==> src/rtl/axis_rgb_packer.sv <==
// Packs an R,G,B byte stream into 32-bit {0,B,G,R} pixel words and checks s_tlast against the frame length.
// Define AXIS_RGB_PACKER_RESYNC_EN to realign phase and pixel count on a framing mismatch.
module axis_rgb_packer #(
    parameter int unsigned H_VISIBLE = 640,
    parameter int unsigned V_VISIBLE = 480,
    parameter int unsigned FRAME_PIX = H_VISIBLE * V_VISIBLE
) (
    input  logic        clk,
    input  logic        rstn,
    input  logic [7:0]  s_tdata,
    input  logic        s_tvalid,
    output logic        s_tready,
    input  logic        s_tlast,
    output logic [31:0] m_tdata,
    output logic        m_tvalid,
    input  logic        m_tready,
    output logic        m_tlast,
    output logic        frame_err,
    output logic [15:0] err_cnt
);
    localparam int unsigned PIX_W = (FRAME_PIX > 1) ? $clog2(FRAME_PIX) : 1;
    localparam logic [PIX_W-1:0] PIX_LAST = PIX_W'(FRAME_PIX - 1);

    typedef enum logic [1:0] {
        PH_R = 2'd0,
        PH_G = 2'd1,
        PH_B = 2'd2
    } phase_e;

    phase_e             ph_q, ph_d;
    logic [7:0]         r_q, r_d, g_q, g_d;
    logic [PIX_W-1:0]   pix_q, pix_d;
    logic               rdy_q;
    logic               err_q, err_d;
    logic [15:0]        err_cnt_q, err_cnt_d;

    // Two-entry output FIFO; each entry holds {tlast, B, G, R}.
    logic [24:0]        mem_q [2];
    logic               wr_ptr_q, rd_ptr_q;
    logic [1:0]         cnt_q, cnt_d;

    logic               accept, wr_en, rd_en, wr_last;
    logic [24:0]        wr_word;

    assign m_tvalid  = (cnt_q != 2'd0);
    assign m_tdata   = {8'h00, mem_q[rd_ptr_q][23:0]};
    assign m_tlast   = m_tvalid & mem_q[rd_ptr_q][24];
    assign s_tready  = rdy_q & ((ph_q != PH_B) | (cnt_q != 2'd2));
    assign frame_err = err_q;
    assign err_cnt   = err_cnt_q;

    assign accept = s_tvalid & s_tready;
    assign rd_en  = m_tvalid & m_tready;

    always_comb begin
        ph_d    = ph_q;
        r_d     = r_q;
        g_d     = g_q;
        pix_d   = pix_q;
        wr_en   = 1'b0;
        wr_last = (pix_q == PIX_LAST);
        err_d   = 1'b0;
        if (accept) begin
            case (ph_q)
                PH_R: begin
                    r_d  = s_tdata;
                    ph_d = PH_G;
                end
                PH_G: begin
                    g_d  = s_tdata;
                    ph_d = PH_B;
                end
                default: begin
                    wr_en = 1'b1;
                    ph_d  = PH_R;
                    pix_d = (pix_q == PIX_LAST) ? '0 : pix_q + PIX_W'(1);
                end
            endcase
            if (ph_q != PH_B) begin
                if (s_tlast) begin
                    err_d = 1'b1;
`ifdef AXIS_RGB_PACKER_RESYNC_EN
                    ph_d  = PH_R;
                    pix_d = '0;
`endif
                end
            end else if (s_tlast != (pix_q == PIX_LAST)) begin
                err_d = 1'b1;
`ifdef AXIS_RGB_PACKER_RESYNC_EN
                // Early end: close the frame here; a late end already carries tlast.
                if (s_tlast) begin
                    wr_last = 1'b1;
                    pix_d   = '0;
                end
`endif
            end
        end
        wr_word   = {wr_last, s_tdata, g_q, r_q};
        cnt_d     = cnt_q + {1'b0, wr_en} - {1'b0, rd_en};
        err_cnt_d = (err_d && (err_cnt_q != '1)) ? err_cnt_q + 16'd1 : err_cnt_q;
    end

    always_ff @(posedge clk) begin
        if (!rstn) begin
            ph_q      <= PH_R;
            r_q       <= '0;
            g_q       <= '0;
            pix_q     <= '0;
            rdy_q     <= 1'b0;
            err_q     <= 1'b0;
            err_cnt_q <= '0;
            wr_ptr_q  <= 1'b0;
            rd_ptr_q  <= 1'b0;
            cnt_q     <= '0;
            for (int unsigned i = 0; i < 2; i++) begin
                mem_q[i] <= '0;
            end
        end else begin
            ph_q      <= ph_d;
            r_q       <= r_d;
            g_q       <= g_d;
            pix_q     <= pix_d;
            rdy_q     <= 1'b1;
            err_q     <= err_d;
            err_cnt_q <= err_cnt_d;
            cnt_q     <= cnt_d;
            wr_ptr_q  <= wr_ptr_q ^ wr_en;
            rd_ptr_q  <= rd_ptr_q ^ rd_en;
            if (wr_en) begin
                mem_q[wr_ptr_q] <= wr_word;
            end
        end
    end
endmodule

==> config.mk <==
export PLATFORM = asap7
export DESIGN_NAME = axis_rgb_packer
export DESIGN_NICKNAME = d
export VERILOG_FILES = /design/src/rtl/axis_rgb_packer.sv
export SDC_FILE = /design/constraint.sdc
export NUM_CORES = 1
export LEC_CHECK = 0
export BUFFER_PORTS_ARGS = -buffer_cell BUFx4_ASAP7_75t_R
export CORE_ASPECT_RATIO = 1.25
export CORE_MARGIN = 1
export CORE_UTILIZATION = 53
export CORNER = TC
export CTS_BUF_LIST = BUFx4_ASAP7_75t_R BUFx8_ASAP7_75t_R BUFx16f_ASAP7_75t_R
export DETAILED_ROUTE_END_ITERATION = 6
export GPL_TIMING_DRIVEN = 0
export MAX_ROUTING_LAYER = M5
export PLACE_DENSITY = 0.78
export SETUP_SLACK_MARGIN = 30.0
export SYNTH_ARGS = -nofsm -noshare
export SYNTH_HDL_FRONTEND = slang
export SYNTH_SLANG_ARGS = --single-unit
==> constraint.sdc <==
# times in ps, capacitances in fF
create_clock -name clk -period 290 [get_ports clk]
set_input_delay 0 -clock clk [delete_from_list [all_inputs] [get_ports clk]]
set_output_delay 0 -clock clk [all_outputs]
set_load 2 [all_outputs]
-- After elaboration in Yosys (flattened, before gate mapping)
Memories as Yosys holds them, arrays and structs flattened. A register that Yosys moved wholly into a read port is not among the register bits.
Cells that the tools add are included.
- memories kept: 1
- ROM bits: 0
- flip-flop bits (word level): 59
- bits in latches: 0
- output and inout bits: 52
- logic and storage cells: 54
- RAM bits: 50
- input bits: 13
- multipliers: 0
- reduce and logical (&&, ||, !) cells: 8
- divide/modulo/power cells: 0
- bitwise gates (word level): 8
- order comparisons: 0
- equality and inequality tests: 6
- muxes and demuxes: 17
- add/sub/neg operators: 4
- shift operators: 0
- memories (name ; depth ; width ; read ports ; clocked after memory_dff ; write ports ; line ; source):
    mem_q ; 2 ; 25 ; 1 ; 1 ; 2 ; 38 ; logic [24:0] mem_q [2];
- operators with widths (operator ; count):
    two-way mux 25 bit ; 1
    OR reduction 25 bit ; 1
    adder 19 x 1 -> 19 bit (second input constant) ; 1
    == test 19 bit (second input constant) ; 1
    two-way mux 19 bit ; 1
    adder 16 x 1 -> 16 bit (second input constant) ; 1
    != test 16 bit (second input constant) ; 1
    two-way mux 1 bit ; 14
    AND reduction 2 bit ; 3
    AND 1 bit ; 4
    != test 2 bit (second input constant) ; 2
    case mux 2 bit (2 select lines) ; 1
    adder 2 x 1 -> 2 bit ; 1
    == test 2 x 1 -> 1 bit (second input constant) ; 1
    zero test 2 bit ; 1
    nonzero test 2 bit ; 1
    OR reduction 2 bit ; 1
    subtractor 2 x 1 -> 2 bit ; 1
    bitwise XOR 1 bit ; 2
    logical AND 1 bit ; 1
    != test 1 bit ; 1
    inverter 1 bit ; 1
    OR 1 bit ; 1

-- Depth between registers and ports, before layout
Gate-level depths: netlist (run 1).
- word-level depth: 10
- gate-level depth with buffers: 8
- mapped depth without buffers: 6

-- Least setup slack after synthesis (run 1)
OpenSTA, ideal clock, no wires.
- kind: register to register
- start point: register pix_q[8]
- end point: register err_cnt_q[8], in the netlist err_cnt[8]
- setup slack: -21.7 ps
- setup time: 20.3 ps
- required time: 269.7 ps
- data arrival time: 291.4 ps
- buffers on the path: 1
- clock period less this slack: 311.7 ps
- cell stages (with the launch flop): 8
- path through: DFFHQNx1 > OR4x1 > OR4x1 > OA31x2 > OA211x2 > BUFx6f > NAND2x1 > AND3x1
- cells in the longest elaborated chain, start to end: 6
- ends and longest elaborated chain (what ; line ; source):
    start, declared ; 32 ; logic [PIX_W-1:0] pix_q, pix_d;
    start signal, assigned ; 122 ; pix_q <= pix_d;
    == test 19 bit ; 87 ; end else if (s_tlast != (pix_q == PIX_LAST)) begin
    != test 1 bit ; 87 ;
    two-way mux 1 bit ; 87 ;
    two-way mux 1 bit ; 79 ; if (ph_q != PH_B) begin
    two-way mux 1 bit ; 63 ; if (accept) begin
    logical AND 1 bit ; 100 ; err_cnt_d = (err_d && (err_cnt_q != '1)) ? err_cnt_q + 16'd1 : err_cnt_q;
    end signal, assigned ; 125 ; err_cnt_q <= err_cnt_d;
    end, declared ; 35 ; logic [15:0] err_cnt_q, err_cnt_d;
Every way passes these cells.
A chain may end at the register's enable or synchronous reset.

-- Worst setup path in the final report (run 1)
- start point: register err_cnt_q[7], in the netlist err_cnt[7]
- end point: register err_cnt_q[5], in the netlist err_cnt[5]
- cells in the longest elaborated chain, start to end: 2
- ends and longest elaborated chain (what ; line):
    != test 16 bit ; 100
    logical AND 1 bit ; 100
Every way passes these cells.

==> results of run 1 <==
==> power by group through the flow <==
| stage | clock network [uW] | registers (uW) | logic [uW] |
|---|---|---|---|
| after floorplan | 0 | 477 | 32.3 |
| after global placement | 0 | 478 | 45.5 |
| after detailed placement | 0 | 478 | 45.8 |
| after CTS | 249 | 458 | 54.9 |
| after global routing | 262 | 458 | 58.9 |
| final | 247 | 458 | 56.5 |
==> worst paths after layout <==
kind / depth (start not counted) / slack (ps) / from / endpoint
min: 4 / 3 / s_tvalid / ph_q[0]
max: 7 / -15 / err_cnt[7] / err_cnt[5]
min reg2reg: 1 / 54 / mem_q[0][24] / mem_q[0][24]
max reg2reg: 7 / -15 / err_cnt[7] / err_cnt[5]
==> area by class of cell <==
type / count / area, sq um / area share [%]
plain buffers: 39 / 4.214 / 4.526
tie cells: 8 / 0.3499 / 0.3758
clock inverters: 4 / 0.5249 / 0.5637
repair buffers: 142 / 13.98 / 15.02
flip-flops and latches: 110 / 32.09 / 34.47
clock buffers: 12 / 1.443 / 1.550
inverters: 69 / 3.018 / 3.241
well taps: 96 / 2.799 / 3.007
multi-input cells: 330 / 34.69 / 37.25
==> sequential cells by signal, summed over array words and instances (netlist names), 2 cells and up, named ones only <==
signal	count
cnt_q	2
ph_q	2
err_cnt	16
pix_q	19
g_q	8
mem_q	50
r_q	8
==> worst max-delay path: stages (launching register included) <==
cell and delay, ps:
DFFHQNx1 64, OR4x1 45, OR3x2 37, OR4x1 38, OA211x2 41, BUFx6f 25
AND5x1 28, AO21x2 25
==> stage by stage <==
step | util, % | worst slack, ps
floorplan | - | -20.72
global placement | 61.10 | -35.97
detailed placement | 61.10 | -37.88
CTS | 68.25 | -12.56
global route | 69.29 | -22.57
finish | 69.29 | -15.28
==> layer usage <==
| metal | global-route usage [%] | vias up | share of wire, % |
|---|---|---|---|
| M4 | 2.280 | 55 | 6.8 |
| M2 | 20.39 | 2859 | 35 |
| M3 | 22.30 | 236 | 55 |
| M6 | - | 0 | 0 |
| M7 | - | - | 0 |
| M5 | 2.898 | 0 | 3.2 |
| M1 | - | 2172 | - |
==> layout by cell type, fill, tap and decap left out, types with 3 or more instances in the layout <==
cell type,synthesis,routed
AND2x2,16,16
AND3x1,37,35
AND5x1,3,3
AO21x1,21,21
AO22x1,8,6
AO31x2,4,4
BUFx12f,0,6
BUFx2,35,53
BUFx3,2,42
BUFx4,0,66
BUFx4f,0,6
BUFx6f,2,19
DFFHQNx1,110,109
INVx1,69,69
NAND2x1,58,56
NOR2x1,12,10
OA211x2,20,20
OA21x2,32,32
OAI21x1,21,21
OAI22x1,17,17
OR2x2,7,6
OR3x1,29,27
OR3x2,1,3
OR4x1,20,19
OR4x2,2,3
OR5x2,3,3
TIELOx1,1,8
XNOR2x2,5,5
XOR2x2,3,3
==> logic make-up after synthesis <==
logic type | share of synthesized area [%]
compound gates | 20.63
buf+inv | 8.359
xor+xnor | 1.777
other cells | 0.06057
flops | 44.42
simple gates | 24.75
==> timing repair <==
action | CTS | global route
endpoints found under the hold margin | 41 | 0
setup buffers | 42 | 10
pin swaps | 34 | 25
gates resized for setup | 28 | 15
endpoints found under the setup margin | 76 | 95
cloned | 2 | 1
hold buffers | 31 | 0
==> flow_summary.json, run 1 <==
{
  "netlist_top_cells_count": "110 x DFFHQNx1, 69 x INVx1, 58 x NAND2x1, 37 x AND3x1, 35 x BUFx2",
  "drt_wl_total_mm": 1.500,
  "grt_start_max_net_pins": 18,
  "cts_buffers": 9,
  "path_clk_slew_ps": 32,
  "dpl_cell_area_sq_um": 82.10,
  "coreArea_sq_um": 134.4,
  "drt_iter0_markers": 151,
  "wl_per_cell_um": 1.852,
  "swShare_pct": 24.19,
  "die_y_um": 15.05,
  "power_frac_clock_pct": 32.5,
  "grt_pass1_wl_mm": 2.432,
  "rsz0062_at_grt": "yes",
  "cts.sinks": 110,
  "dp.cells": 708,
  "ir_drop_v": 0.004549,
  "power_uw": 761.8,
  "final_cells": 810,
  "cap_violations": 0,
  "violations": "setup timing",
  "grt.overflow.total": 0,
  "min_period_ps": 305.3,
  "synth.top_cell.area_share_pct": 44.42,
  "die_area_sq_um": 187.2,
  "grtUsageTotal_pct": 12.96,
  "hp-class": "in -> reg",
  "clockRootBuffer": "BUFx4",
  "ys_types": 34,
  "wl_m4_um": 102,
  "port_buffers": 56,
  "syn_to_final_growth_pct": 28.93,
  "p_leak_uw": 0.1050,
  "syn_area_sq_um": 72.22,
  "synthTopCellsByArea": "DFFHQNx1 44%, NAND2x1 7.0%, OA21x2 4.5%",
  "final.setup.worst_slack_ps": -15.28,
  "hold_violations": 0,
  "ys_seq_area_share_pct": 44.42,
  "pwr-share-seq_pct": 60.1,
  "ant_nets": 0,
  "dr.pass1.iters": 4,
  "dr_total_vias": 5322,
  "pwr_density_cell_mw_per_mm2": 8182,
  "max_slew_margin_pct": 79.90,
  "fp.dieW_um": 12.44,
  "period_share_pct": 105.3,
  "cp-end-kind": "flop",
  "cp-start-kind": "flop",
  "cts_buffer_depth": 2,
  "async_reset_ff_share_pct": 0,
  "setup-tns-final_ps": -139.2,
  "path_class": "reg -> reg",
  "setup_viol": 16,
  "yosys.area.top_type": "DFFHQNx1",
  "drive_gt1_share_pct": 43.00,
  "gp_congestion": 0.5833,
  "avgSynthCellArea_sq_um": 0.1315,
  "critical_path_required_ps": 357,
  "p_sw_uw": 184.3,
  "skew_ps": 4.921,
  "ctsHtreeMaxLevel": 3,
  "num_io_pins": 65,
  "n_fill_cell": 713,
  "num_antenna_cells": 0,
  "clock_latency_ps": 68,
  "synth-main-ff-cell": "DFFHQNx1",
  "drv_slew": 0,
  "tightest_slew_ps": 64.31,
  "grt_pass1_vias": 5223,
  "row_count": 48,
  "initial_core_util_pct": 53.74,
  "max_freq_ghz": 3.276,
  "m3_length_um": 820,
  "synth.most_common_cell": "DFFHQNx1",
  "fin_hold_ws_ps": 2.751,
  "yosys_warnings": 1,
  "ys_seq_elements": 110,
  "intPower_uw": 577.5,
  "netlist_instances": 549,
  "cts_tree": "done",
  "vias_per_cell": 6.570,
  "drc": 0,
  "crit_fanout": 10,
  "arrival_ps": 372,
  "hpwl_mm": 1.028,
  "fin_area_sq_um": 93.11,
  "status": "finished, violations left",
  "wl_m2_um": 529,
  "nets": 722,
  "comb_power_share_pct": 7.4
}
No activity file was read; power rests on OpenSTA's default activity.
==> run 2: changes to the inputs <==
Settings changed: CELL_PAD_IN_SITES_DETAIL_PLACEMENT from default to 2, CELL_PAD_IN_SITES_GLOBAL_PLACEMENT from default to 2, CORE_UTILIZATION 53 to 35, PLACE_DENSITY 0.78 to default, PLACE_DENSITY_LB_ADDON from default to 0.1.
==> run 2 against run 1 <==
Against the previous run:
- register-to-register slack got worse by 8 ps
- highest routed layer unchanged
- first-iteration DRC count decreased by 30%
- routed wire length increased by 27%
- largest cell class unchanged
- global-route usage decreased by 1.8 points
- critical path depth unchanged
- sequential power about the same
- the flow still finishes with violations (setup timing)
- die area increased by 43%
- critical endpoint unchanged
- total power decreased by 1.6%
==> flow_summary.json, run 2 (synthesis results as in run 1) <==
{
  "syn_to_final_growth_pct": 32.65,
  "register_area_sq_um": 32.11,
  "setup_viol": 17,
  "r2r-start": "err_cnt[0]",
  "tightest_slew_ps": 61.58,
  "period_share_pct": 108.2,
  "skew_ps": 6.212,
  "hp-class": "in -> reg",
  "drv_slew": 0,
  "crit_chain": "OR4x1, OR3x2, OR4x1, OA211x2, BUFx6f, AND5x1, AO21x2",
  "path_clk_slew_ps": 33,
  "power_uw": 749.5,
  "dr_total_vias": 5477,
  "die_y_um": 18.06,
  "crit_fanout": 10,
  "vias_per_cell": 6.428,
  "grt.overflow.total": 0,
  "port_buffers": 56,
  "ir_drop_v": 0.002433,
  "grtUsagem2_pct": 16.70,
  "hold_violations": 0,
  "path_common_cell": "OR4x1",
  "dp.cells": 730,
  "max_stage_delay_ps": 63,
  "coreArea_sq_um": 203.9,
  "arrival_ps": 386,
  "ctsHtreeMaxLevel": 3,
  "ant_nets": 0,
  "clockRootBuffer": "BUFx4",
  "largest_reg_flops": 50,
  "max_freq_ghz": 3.187,
  "initial_core_util_pct": 35.42,
  "path_class": "reg -> reg",
  "min_period_ps": 313.7,
  "num_io_pins": 65,
  "cp_top_family": "simple AND/OR/NAND/NOR gates",
  "critical_path_required_ps": 362,
  "num_antenna_cells": 0,
  "cp-end-kind": "flop",
  "cap_violations": 0,
  "drive_gt1_share_pct": 45.10,
  "use_m3_pct": 20.82,
  "reg2reg_depth": 7,
  "hold_depth": 5,
  "gr-usage-m4_pct": 1.609,
  "grtUsageTotal_pct": 11.19,
  "max_slew_margin_pct": 80.76,
  "cts.sinks": 110,
  "cp_slowest_cell": "DFFHQNx1",
  "multi_input_area_sq_um": 34.80,
  "clock_latency_ps": 70,
  "rsz0062_at_grt": "yes",
  "hpwl_mm": 1.258,
  "cts_buffer_depth": 2,
  "wl_per_cell_um": 2.235,
  "final_common_cell": "DFFHQNx1",
  "pwr_density_cell_mw_per_mm2": 7825,
  "p_leak_uw": 0.1099,
  "cp_num_buf_inv": 1,
  "grt_start_max_net_pins": 18,
  "drt_iter0_markers": 106,
  "drt_wl_total_mm": 1.904,
  "fp.dieW_um": 14.85,
  "r2r_end": "err_cnt[5]",
  "top_register": "mem_q",
  "min_to": "rdy_q",
  "r2r_slack_ps": -24,
  "grt_pass1_vias": 5654,
  "drc": 0,
  "nets": 742,
  "die_area_sq_um": 268.1,
  "final_cell_mix": "108 x DFFHQNx1, 68 x INVx1, 66 x BUFx4, 59 x BUFx3, 55 x NAND2x1",
  "final_cells": 852,
  "final.setup.worst_slack_ps": -23.75,
  "status": "finished, violations left",
  "grt_pass1_wl_mm": 2.918,
  "cts_tree": "done",
  "gp_congestion": 0.5637,
  "hold_path_startpoint": "rstn",
  "violations": "setup timing",
  "cp-start-kind": "flop",
  "n_fill_cell": 1320,
  "row_count": 59,
  "dr.pass1.iters": 3,
  "grt.busiest_layer": "M3",
  "cts_buffers": 9
}
[run 2: what timing repair did]
item	in CTS	in global routing
cloned	3	2
endpoints found under the setup margin	99	104
pin swaps	51	31
hold endpoints to repair	40	0
resized for setup	43	20
hold buffers	32	0
setup buffers	50	19
[run 2: metal layers]
layer  wire, um  share of wire, %
M2          713                37
M3         1095                58
M4           54               2.8
M5           40               2.1
M6            0                 0
M7            0                 0
[run 2: tightest hold or removal path: cells and delay by family]
| family | cells | cell delay [ps] |
|---|---|---|
| buffers and inverters | 5 | 95 |
[run 2: cell type report]
class	instances	area share, %
Multi-Input combinational cell	330	36.33
Clock buffer	11	1.172
Tap cell	118	3.592
Timing Repair Buffer	162	16.62
Buffer	39	4.597
Sequential cell	110	33.52
Inverter	69	3.166
Clock inverter	5	0.6393
Tie cell	8	0.3653
[run 2: power breakdown]
group	switching (uW)	total, uW	internal, uW
sequential	6.25	458	452
clock	155	232	76.7
combinational	30.2	59.7	29.5
total	192	750	558
[run 2: per-stage QoR]
stage	TNS (ps)	area, sq um	setup slack, ps	hold slack (ps)	utilization [%]
floorplan	-227.9	73.59	-20.72	-10.61	-
global placement	-730.7	82.74	-39.11	17.36	40.59
detailed placement	-853.3	82.74	-43.72	16.97	40.59
CTS	-270.2	93.22	-25.02	7.185	45.73
global route	-395.2	95.79	-32.29	6.918	46.99
finish	-250.0	95.79	-23.75	9.600	46.99
[run 2: worst max-delay path by stage]
stage                     startpoint          to  slack [ps]  cells after the start
after floorplan             pix_q[8]  err_cnt[8]         -21                      7
after global placement      pix_q[8]  err_cnt[3]         -39                      7
after detailed placement    pix_q[8]  err_cnt[5]         -44                      7
after CTS                 err_cnt[1]  err_cnt[5]         -25                      7
after global routing      err_cnt[0]  err_cnt[8]         -32                      7
final                     err_cnt[0]  err_cnt[5]         -24                      7
==> run 3: changes to the inputs <==
Settings changed: ABC_AREA from default to 1, CORE_UTILIZATION 35 to 36.
==> run 3 against run 2 <==
Against the previous run:
- the run now ends clean
- cell area grew 13%
- die area grew 7.7%
- total power grew 20%
- critical path type unchanged
- highest routed layer unchanged
==> flow_summary.json, run 3 <==
{
  "yosys.area.top_type": "DFFHQNx1",
  "p_sw_uw": 253.1,
  "grt_pass1_vias": 5974,
  "period_share_pct": 99.31,
  "syn_to_final_growth_pct": 34.39,
  "register_area_sq_um": 32.09,
  "rsz0062_at_grt": "yes",
  "r2r_end": "cnt_q[1]",
  "final_common_cell": "DFFHQNx1",
  "power_uw": 903.0,
  "gp_congestion": 0.5576,
  "swShare_pct": 28.03,
  "r2r-start": "ph_q[0]",
  "max_freq_ghz": 3.472,
  "max_slew_margin_pct": 77.68,
  "ant_nets": 0,
  "crit_fanout": 6,
  "num_antenna_cells": 0,
  "comb_power_share_pct": 15.7,
  "skew_ps": 5.188,
  "path_class": "reg -> reg",
  "tightest_slew_ps": 71.43,
  "cts_buffers": 9,
  "drc": 0,
  "ctsHtreeMaxLevel": 3,
  "multi_input_area_sq_um": 42.72,
  "avgSynthCellArea_sq_um": 0.1363,
  "final_cell_mix": "109 x DFFHQNx1, 68 x INVx1, 64 x BUFx4, 55 x BUFx3",
  "min_period_ps": 288.0,
  "drv_slew": 0,
  "startpoint": "ph_q[0]",
  "grt_start_max_net_pins": 20,
  "status": "finished, final reports clean",
  "coreArea_sq_um": 219.7,
  "cts_tree": "done",
  "nets": 785,
  "pwr-share-seq_pct": 51.7,
  "die_area_sq_um": 288.8,
  "syn_area_sq_um": 80.82,
  "grtUsageTotal_pct": 10.92,
  "netlist_instances": 593,
  "intPower_uw": 649.7,
  "yosys_warnings": 1,
  "critical_path_required_ps": 346,
  "cts.sinks": 110,
  "hpwl_mm": 1.340,
  "ir_drop_v": 0.003610,
  "grt.overflow.total": 0,
  "drt_wl_total_mm": 1.986,
  "synth-main-ff-cell": "DFFHQNx1",
  "setup_viol": 0,
  "drt_iter0_markers": 85,
  "ys_seq_elements": 110,
  "cts_buffer_depth": 2,
  "hold_violations": 0,
  "vias_per_cell": 6.230,
  "row_count": 61,
  "ys_types": 35,
  "synthTopCellsByArea": "DFFHQNx1 40%, OAI22x1 9.2%, AOI21x1 6.1%",
  "hp-class": "in -> reg",
  "path_clk_slew_ps": 34,
  "dr.pass1.iters": 3,
  "final.setup.worst_slack_ps": 2.012,
  "arrival_ps": 344,
  "power_frac_clock_pct": 32.6,
  "largest_reg_flops": 50,
  "drive_gt1_share_pct": 40.67,
  "pwr_density_cell_mw_per_mm2": 8314,
  "synth.top_cell.area_share_pct": 39.69,
  "cap_violations": 0,
  "port_buffers": 56,
  "die_y_um": 18.75,
  "clockRootBuffer": "BUFx4",
  "clock_latency_ps": 69,
  "dr_total_vias": 5601,
  "synth.most_common_cell": "DFFHQNx1",
  "p_leak_uw": 0.1191,
  "ys_seq_area_share_pct": 39.69,
  "initial_core_util_pct": 36.79,
  "num_io_pins": 65,
  "preCtsSetupSlack_ps": -27.04,
  "grt_pass1_wl_mm": 3.068,
  "r2r_slack_ps": 2,
  "cp-end-kind": "flop",
  "async_reset_ff_share_pct": 0,
  "netlist_top_cells_count": "110 x DFFHQNx1, 79 x INVx1, 51 x AO21x1, 51 x OAI22x1, 48 x NOR2x1",
  "cp-start-kind": "flop",
  "reg2reg_depth": 10,
  "fp.dieW_um": 15.40,
  "n_fill_cell": 1393,
  "crit_end": "cnt_q[1]",
  "top_register": "mem_q",
  "wl_per_cell_um": 2.209
}
-- run 3: routing by layer --
layer	GRT usage, %	wire length [um]	up-vias	share of wire, %
M4	1.126	43	50	2.2
M6	-	0	0	0
M7	-	0	-	0
M2	15.47	714	3139	36
M3	21.18	1180	130	59
M5	2.163	48	0	2.4
M1	-	-	2282	-
-- run 3: power groups by stage --
stage               logic [uW]  registers (uW)  clock network [uW]
CTS                        139             467                 298
global placement           111             488                   0
floorplan                 87.1             487                   0
detailed placement         112             488                   0
finish                     142             467                 295
global route               148             467                 311
-- run 3: stage by stage --
step	cells	setup TNS, ps	utilization [%]	area (sq um)	hold WS [ps]
6_report	899	0	49.44	108.6	4.265
5_1_grt	899	-197.7	49.44	108.6	-0.03052
4_1_cts	890	0	48.52	106.6	0.1460
3_5_place_dp	778	-1369	41.31	90.75	14.20
3_3_place_gp	778	-1184	41.31	90.75	14.09
2_1_floorplan	600	0	-	81.47	-10.61
-- run 3: repair_timing --
action / in CTS / in global routing
gates cloned: 9 / 0
gates resized for setup: 96 / 19
hold buffers: 21 / 0
endpoints found under the setup margin: 132 / 129
hold endpoints to repair: 40 / 0
pin swaps: 39 / 29
setup buffers: 66 / 9
-- run 3: cell type report --
type	count	area share, %
repair buffers	161	15.84
flip-flops and latches	110	29.55
inverters	87	3.960
plain buffers	41	5.289
clock inverters	4	0.8323
multi-input cells	354	39.33
well taps	122	3.276
clock buffers	12	1.598
tie cells	8	0.3222
-- run 3: worst min path at each step --
stage,start,end,slack (ps),cells past startpoint
finish,s_tdata[2],mem_q[0][18],4,5
global route,rstn,rdy_q,-0.03,5
CTS,rstn,rdy_q,0.1,5
detailed placement,rstn,rdy_q,14,1
global placement,rstn,rdy_q,14,1
floorplan,rstn,rdy_q,-11,0
-- run 3: logic make-up (layout without fill, tap and decap cells) --
kind of cell / after synthesis / after routing / synth area share, %
AO/OA/AOI/OAI: 175 / 175 / 25.26
AND/OR/NAND/NOR: 162 / 162 / 21.11
buffers and inverters: 128 / 305 / 10.52
flip-flops: 110 / 110 / 39.69
XOR/XNOR: 17 / 17 / 3.374
other: 1 / 8 / 0.05412
-- run 3: critical path, cell delays in order, from the launching register on --
cell and delay, ps:
DFFHQNx1 65, INVx3 15, NOR2x2 11, AO21x2 31, NOR2x2 18, NAND2x2 22, BUFx6f 26, XOR2x2 34
NAND2x1 12, XOR2x2 28, NOR2x1 10
